### src/rtl/ssp_pkg.sv
// Shared types and constants for the SSP transmit path.
package ssp_pkg;

    localparam int FRAME_BITS    = 8;
    // Serial ticks to wait for an unanswered FIFO request before asking again.
    localparam int FETCH_TIMEOUT = 2 * FRAME_BITS;

    typedef enum logic [1:0] {
        IDLE,
        SYNC,
        SHIFT
    } ssp_state_e;

endpackage

### src/rtl/ssp_clk_div.sv
// Serial clock divider: toggles the serial clock every CLK_DIV input clocks and flags
// the cycle in which the serial clock rises.
module ssp_clk_div #(
    parameter int CLK_DIV = 1
) (
    input  logic clk_i,
    input  logic clear_i,
    output logic sclk_o,
    output logic rise_tick_o
);

    localparam int CW = (CLK_DIV > 1) ? $clog2(CLK_DIV) : 1;

    logic [CW-1:0] cnt_q;
    logic          sclk_q;
    logic          term;

    assign term        = (cnt_q == CW'(CLK_DIV - 1));
    assign rise_tick_o = term & ~sclk_q;
    assign sclk_o      = sclk_q;

    always_ff @(posedge clk_i or posedge clear_i) begin
        if (clear_i) begin
            cnt_q  <= '0;
            sclk_q <= 1'b0;
        end else if (term) begin
            cnt_q  <= '0;
            sclk_q <= ~sclk_q;
        end else begin
            cnt_q  <= cnt_q + CW'(1);
        end
    end

endmodule

### src/rtl/ssp_tx_logic.sv
// Transmit serializer for the SSP: fetches bytes from the TX FIFO and shifts them out
// MSB-first as TI synchronous-serial frames, chaining frames with no idle gap.
module ssp_tx_logic
    import ssp_pkg::*;
#(
    parameter int CLK_DIV = 1
) (
    input  logic                  PCLK,
    input  logic                  CLEAR,
    input  logic [FRAME_BITS-1:0] TxData,
    input  logic                  tx_ready,
    output logic                  transmit_complete,
    output logic                  SSPCLKOUT,
    output logic                  SSPFSSOUT,
    output logic                  SSPTXD,
    output logic                  SSPOE_B,
    output logic                  tx_busy
);

    localparam int BW  = $clog2(FRAME_BITS);
    localparam int TW  = $clog2(FETCH_TIMEOUT);
    localparam int MSB = FRAME_BITS - 1;

    ssp_state_e            state_q, state_d;
    logic [FRAME_BITS-1:0] hold_q, hold_d;
    logic [FRAME_BITS-1:0] shift_q, shift_d;
    logic [BW-1:0]         bit_cnt_q, bit_cnt_d;
    logic [TW-1:0]         to_cnt_q, to_cnt_d;
    logic                  hold_valid_q, hold_valid_d;
    logic                  fetch_pending_q, fetch_pending_d;
    logic                  b2b_q, b2b_d;
    logic                  fss_q, fss_d;
    logic                  txd_q, txd_d;
    logic                  oe_b_q, oe_b_d;
    logic                  tc_q, tc_d;
    logic                  rise_tick;

    ssp_clk_div #(.CLK_DIV(CLK_DIV)) u_clk_div (
        .clk_i       (PCLK),
        .clear_i     (CLEAR),
        .sclk_o      (SSPCLKOUT),
        .rise_tick_o (rise_tick)
    );

    always_comb begin
        state_d         = state_q;
        hold_d          = hold_q;
        shift_d         = shift_q;
        bit_cnt_d       = bit_cnt_q;
        to_cnt_d        = to_cnt_q;
        hold_valid_d    = hold_valid_q;
        fetch_pending_d = fetch_pending_q;
        b2b_d           = b2b_q;
        fss_d           = fss_q;
        txd_d           = txd_q;
        oe_b_d          = oe_b_q;
        tc_d            = 1'b0;

        // A request is only issued with the hold register empty, so a capture
        // (which needs a pending request) never collides with the FSM draining hold.
        if (rise_tick && !hold_valid_q && !fetch_pending_q) begin
            tc_d            = 1'b1;
            fetch_pending_d = 1'b1;
            to_cnt_d        = '0;
        end else if (rise_tick && fetch_pending_q) begin
            if (to_cnt_q == TW'(FETCH_TIMEOUT - 1)) begin
                fetch_pending_d = 1'b0;
                to_cnt_d        = '0;
            end else begin
                to_cnt_d = to_cnt_q + TW'(1);
            end
        end

        if (tx_ready && fetch_pending_q) begin
            hold_d          = TxData;
            hold_valid_d    = 1'b1;
            fetch_pending_d = 1'b0;
        end

        if (rise_tick) begin
            case (state_q)
                IDLE: begin
                    if (hold_valid_q) begin
                        fss_d        = 1'b1;
                        oe_b_d       = 1'b0;
                        shift_d      = hold_q;
                        hold_valid_d = 1'b0;
                        state_d      = SYNC;
                    end
                end
                SYNC: begin
                    fss_d     = 1'b0;
                    txd_d     = shift_q[MSB];
                    shift_d   = shift_q << 1;
                    bit_cnt_d = BW'(FRAME_BITS - 1);
                    state_d   = SHIFT;
                end
                SHIFT: begin
                    if (bit_cnt_q != '0) begin
                        txd_d     = shift_q[MSB];
                        shift_d   = shift_q << 1;
                        bit_cnt_d = bit_cnt_q - BW'(1);
                        // The LSB period doubles as the sync period of a chained frame.
                        if (bit_cnt_q == BW'(1) && hold_valid_q) begin
                            fss_d        = 1'b1;
                            shift_d      = hold_q;
                            hold_valid_d = 1'b0;
                            b2b_d        = 1'b1;
                        end
                    end else if (b2b_q) begin
                        fss_d     = 1'b0;
                        txd_d     = shift_q[MSB];
                        shift_d   = shift_q << 1;
                        bit_cnt_d = BW'(FRAME_BITS - 1);
                        b2b_d     = 1'b0;
                    end else begin
                        txd_d   = 1'b0;
                        oe_b_d  = 1'b1;
                        state_d = IDLE;
                    end
                end
                default: state_d = IDLE;
            endcase
        end
    end

    always_ff @(posedge PCLK or posedge CLEAR) begin
        if (CLEAR) begin
            state_q         <= IDLE;
            hold_q          <= '0;
            shift_q         <= '0;
            bit_cnt_q       <= '0;
            to_cnt_q        <= '0;
            hold_valid_q    <= 1'b0;
            fetch_pending_q <= 1'b0;
            b2b_q           <= 1'b0;
            fss_q           <= 1'b0;
            txd_q           <= 1'b0;
            oe_b_q          <= 1'b1;
            tc_q            <= 1'b0;
        end else begin
            state_q         <= state_d;
            hold_q          <= hold_d;
            shift_q         <= shift_d;
            bit_cnt_q       <= bit_cnt_d;
            to_cnt_q        <= to_cnt_d;
            hold_valid_q    <= hold_valid_d;
            fetch_pending_q <= fetch_pending_d;
            b2b_q           <= b2b_d;
            fss_q           <= fss_d;
            txd_q           <= txd_d;
            oe_b_q          <= oe_b_d;
            tc_q            <= tc_d;
        end
    end

    assign transmit_complete = tc_q;
    assign SSPFSSOUT         = fss_q;
    assign SSPTXD            = txd_q;
    assign SSPOE_B           = oe_b_q;
    assign tx_busy           = (state_q != IDLE) | hold_valid_q;

endmodule

### config.mk
export PLATFORM = ihp-sg13g2
export DESIGN_NAME = ssp_tx_logic
export DESIGN_NICKNAME = d
export VERILOG_FILES = /design/src/rtl/ssp_pkg.sv /design/src/rtl/ssp_clk_div.sv /design/src/rtl/ssp_tx_logic.sv
export SDC_FILE = /design/constraint.sdc
export NUM_CORES = 1
export LEC_CHECK = 0
export BUFFER_PORTS_ARGS = -buffer_cell sg13g2_buf_2
export CAP_MARGIN = 20
export CORE_ASPECT_RATIO = 0.8
export CORE_UTILIZATION = 39
export CTS_CLUSTER_DIAMETER = 150
export DETAILED_ROUTE_END_ITERATION = 7
export PLACE_DENSITY_LB_ADDON = 0.05
export SETUP_SLACK_MARGIN = 0.15
export SKIP_CTS_REPAIR_TIMING = 1
export SYNTH_ARGS = -nofsm -noshare
export SYNTH_HDL_FRONTEND = slang
export SYNTH_HIERARCHICAL = 1
export SYNTH_SLANG_ARGS = --single-unit
### constraint.sdc
create_clock -name PCLK -period 3.2 [get_ports PCLK]
set_input_delay 0.64 -clock PCLK [delete_from_list [all_inputs] [get_ports PCLK]]
set_output_delay 0.64 -clock PCLK [all_outputs]
set_load 0.1 [all_outputs]
==> metrics.md <==
| Metric | Value |
|---|---|
| Run status | finished clean |
| Routed Antenna Nets | 0 |
| WL/cell | 26.2 µm |
| Worst-Skew Late Latency | 0.24 ns |
| Worst-Margin Slew | 0.309 ns |
| CP max FO | 8 |
| WL final | 6090 µm |
| Gpl congestion | 0.466 |
| GRT Residual Overflow | 0 |
| Root Driver | buf_4 |
| Synth warn | 4 |
| Final setup viols | 0 |
| Total Power | 1.61 mW |
| Avg Inst Size Synth | 17.4 µm² |
| Routed wl Metal3 | 3120 µm |
| Leakage power | 300 nW |
| Sw power | 0.506 mW |
| Ratio of cells with drive above 1 in the final layout | 14.6% |
| Area contributors post-synth | dfrbpq_1 48%, mux2_1 10%, o21ai_1 5.1%, nand4_1 4.5%, a21o_1 3.7% |
| Routed Metal2 length | 2930 µm |
| Worst Setup EP | tx_busy |
| Largest net degree at the start of global routing | 9 |
| Buffer depth of the longest clock path | 2 |
| Initial Utilization | 41.2% |
| Tapcells | 0 |
| Seq pwr share | 55.2% |
| Worst flop-to-flop path startpoint | state_q[1] |
| Cell Pwr Density | 438 mW/mm² |
| Combinational share of power | 31.1% |
| Worst-path clk slew | 0.04 ns |
| Worst Path Arrival | 0.99 ns |
| Number of nets in the layout | 239 |
| Iter 0 DRT Violations | 41 |
| Synth top area share | 47.6% |
| Post-synthesis mux area share | 10.2% |
| Placed cells | 217 |
| Sequential fraction of the synthesis area | 47.6% |
| Max incr delay on CP | 0.22 ns |
| Max-slew violation count | 0 |
| TritonCTS buffer count | 9 |
| Vias/cell | 6.59 |
| Initial antenna violation count | 0 |
| Post-synth top area cell | dfrbpq_1 |
| Worst vdd ir | 0.00312 V |
| Clock power frac | 13.8% |
| RR Endpoint | shift_q[1] |
| Layout area overhead | 8.02% |
| Fin crit period | 1.63 ns |
| Simple logic cell fraction of the synthesized area | 22.0% |
| Crit-path slowest cell | buf_2 |
| DR pass1 iterations | 4 |
| TritonCTS clock tree | built |
| P_int | 1.10 mW |
| Sw Share | 31.5% |
| Mapped Nets | 206 |
| Final WS setup | 1.57 ns |
| Final Hold Viols | 0 |
| Residual DRC count | 0 |
| Die width | 139 µm |
| Worst R2R Setup Slack | 1.89 ns |
| R2R cell count | 5 |
| CP Cell Sequence | buf_1 > inv_1 > nand2b_1 > buf_2 |
| Row Count | 21 |
| Max Cap Viol | 0 |
| Max-fanout violation count | 0 |
| Ys flop type | dfrbpq_1 |
| Buffers added on ports | 16 |
| Hold Crit Class | reg2reg |
| Placed wire-length estimate | 4440 µm |
| Yosys reg bits | 33 |
| Largest family of logic cells by synthesized area | simple AND/OR/NAND/NOR gates |
| Crit end category | primary output |
| Kind of critical path | reg2out |
| Synth unique cells | 31 |
| Post-synthesis xor/xnor area fraction | 0% |
| Die area | 0.0165 mm² |
| Vias | 1535 |
| Mapped Cells | 195 |
| RSZ-0062 raised after global routing | false |
| Total GRT Usage | 5.47% |
| Sink Count | 33 |
| CTS H-Tree Depth | 3 |
| Pre-CTS setup slack | 1.48 ns |
| First-pass GRT wire length | 9840 µm |
| CORE AREA | 0.00823 mm² |
| Setup Skew | 0.00611 ns |
| CP Launch Point | state_q[1] |
| Compound-cell area share of the yosys netlist | 12.7% |
| Vias in the first global route | 1586 |
| Routed wl Metal4 | 52 µm |
| Slew margin rel. | 87.7% |
| Fin cells | 233 |
| Worst Path Required | 2.56 ns |
| CP startpoint kind | register |
| Antenna Cells | 0 |
| Utilization after layout | 44.6% |
| Maximum clock rate | 612 MHz |
| IO Pins | 17 |
| Mapped Area | 0.00339 mm² |
| Die Ht | 118 µm |
| Setup TNS Final | 0 ns |
| Crit share post-route | 51.1% |
==> metal layers <==
metal	global-route usage [%]	share of wire (%)	vias to the layer above
Metal1	-	-	787
Metal4	0	0.85	0
Metal3	9.67	51	18
Metal2	12.5	48	730
Metal5	0	0	-
==> cells by family (layout without fill, tap and decap cells) <==
family          count (synthesis)  after routing
flops                          33             33
simple gates                   76             76
buf+inv                        26             64
compound gates                 41             41
mux                            19             19
==> placed cells by master, fill, tap and decap left out, drive strengths merged <==
cell type,count
a21o,10
a21oi,3
a221oi,2
a22oi,7
and2,3
and3,1
and4,1
buf,44
dfrbpq,33
inv,20
mux2,19
nand2,15
nand2b,7
nand3,5
nand3b,9
nand4,14
nor2,6
nor2b,6
nor3,2
o21ai,19
or2,5
or3,1
or4,1
==> worst min-delay path by stage <==
stage / from / to / depth (start not counted)
floorplan: b2b_q / b2b_q / 2
global placement: state_q[1] / SSPOE_B / 1
detailed placement: state_q[1] / SSPOE_B / 1
CTS: state_q[1] / SSPOE_B / 1
global route: state_q[1] / SSPOE_B / 1
finish: state_q[1] / SSPOE_B / 1
==> power groups by stage <==
| stage | Clock (mW) | Sequential (mW) | Combinational (mW) |
|---|---|---|---|
| global placement | 0 | 0.892 | 0.495 |
| global route | 0.249 | 0.908 | 0.547 |
| floorplan | 0 | 0.915 | 0.396 |
| CTS | 0.227 | 0.890 | 0.499 |
| detailed placement | 0 | 0.897 | 0.495 |
| finish | 0.221 | 0.886 | 0.499 |
==> final cells by class <==
type	count	area [µm²]
fill	513	4560
sequential	33	1620
multi-input combinational	136	1520
timing repair buffer	35	283
clock buffer	9	131
inverter	13	74.4
clock inverter	7	38.1
==> state kept, by name, indices dropped and copies added, names as in the netlist <==
register and count:
state_q 2, SSPTXD 1, hold_q 8, b2b_q 1
u_clk_div/sclk_o 1, to_cnt_q 4, SSPFSSOUT 1, hold_valid_q 1
bit_cnt_q 3, transmit_complete 1, fetch_pending_q 1, SSPOE_B 1
shift_q 8
==> worst max-delay path: cells and delay by family, from the launching register on <==
| family | cells | cell delay (ns) |
|---|---|---|
| AND/OR/NAND/NOR | 1 | 0.06 |
| buffers and inverters | 3 | 0.51 |
| flip-flops | 1 | 0.19 |
==> per-stage QoR <==
stage	hold WS, ns	instance area [µm²]
after floorplan	0.274	3390
after global routing	0.288	3670
after detailed placement	0.278	3500
final	0.284	3670
after CTS	0.283	3670
after global placement	0.283	3500
==> synthesized netlist by cell type (all sizes together) (2+ instances only) <==
cell type,count
nand2,15
dfrbpq,33
buf,13
o21ai,19
or2,5
nand3b,9
inv,13
nand4,14
mux2,19
nor2b,6
nand3,5
nand2b,7
nor2,6
a221oi,2
a22oi,7
a21o,10
nor3,2
and2,3
a21oi,3
Power figures use the tool's default switching activity.
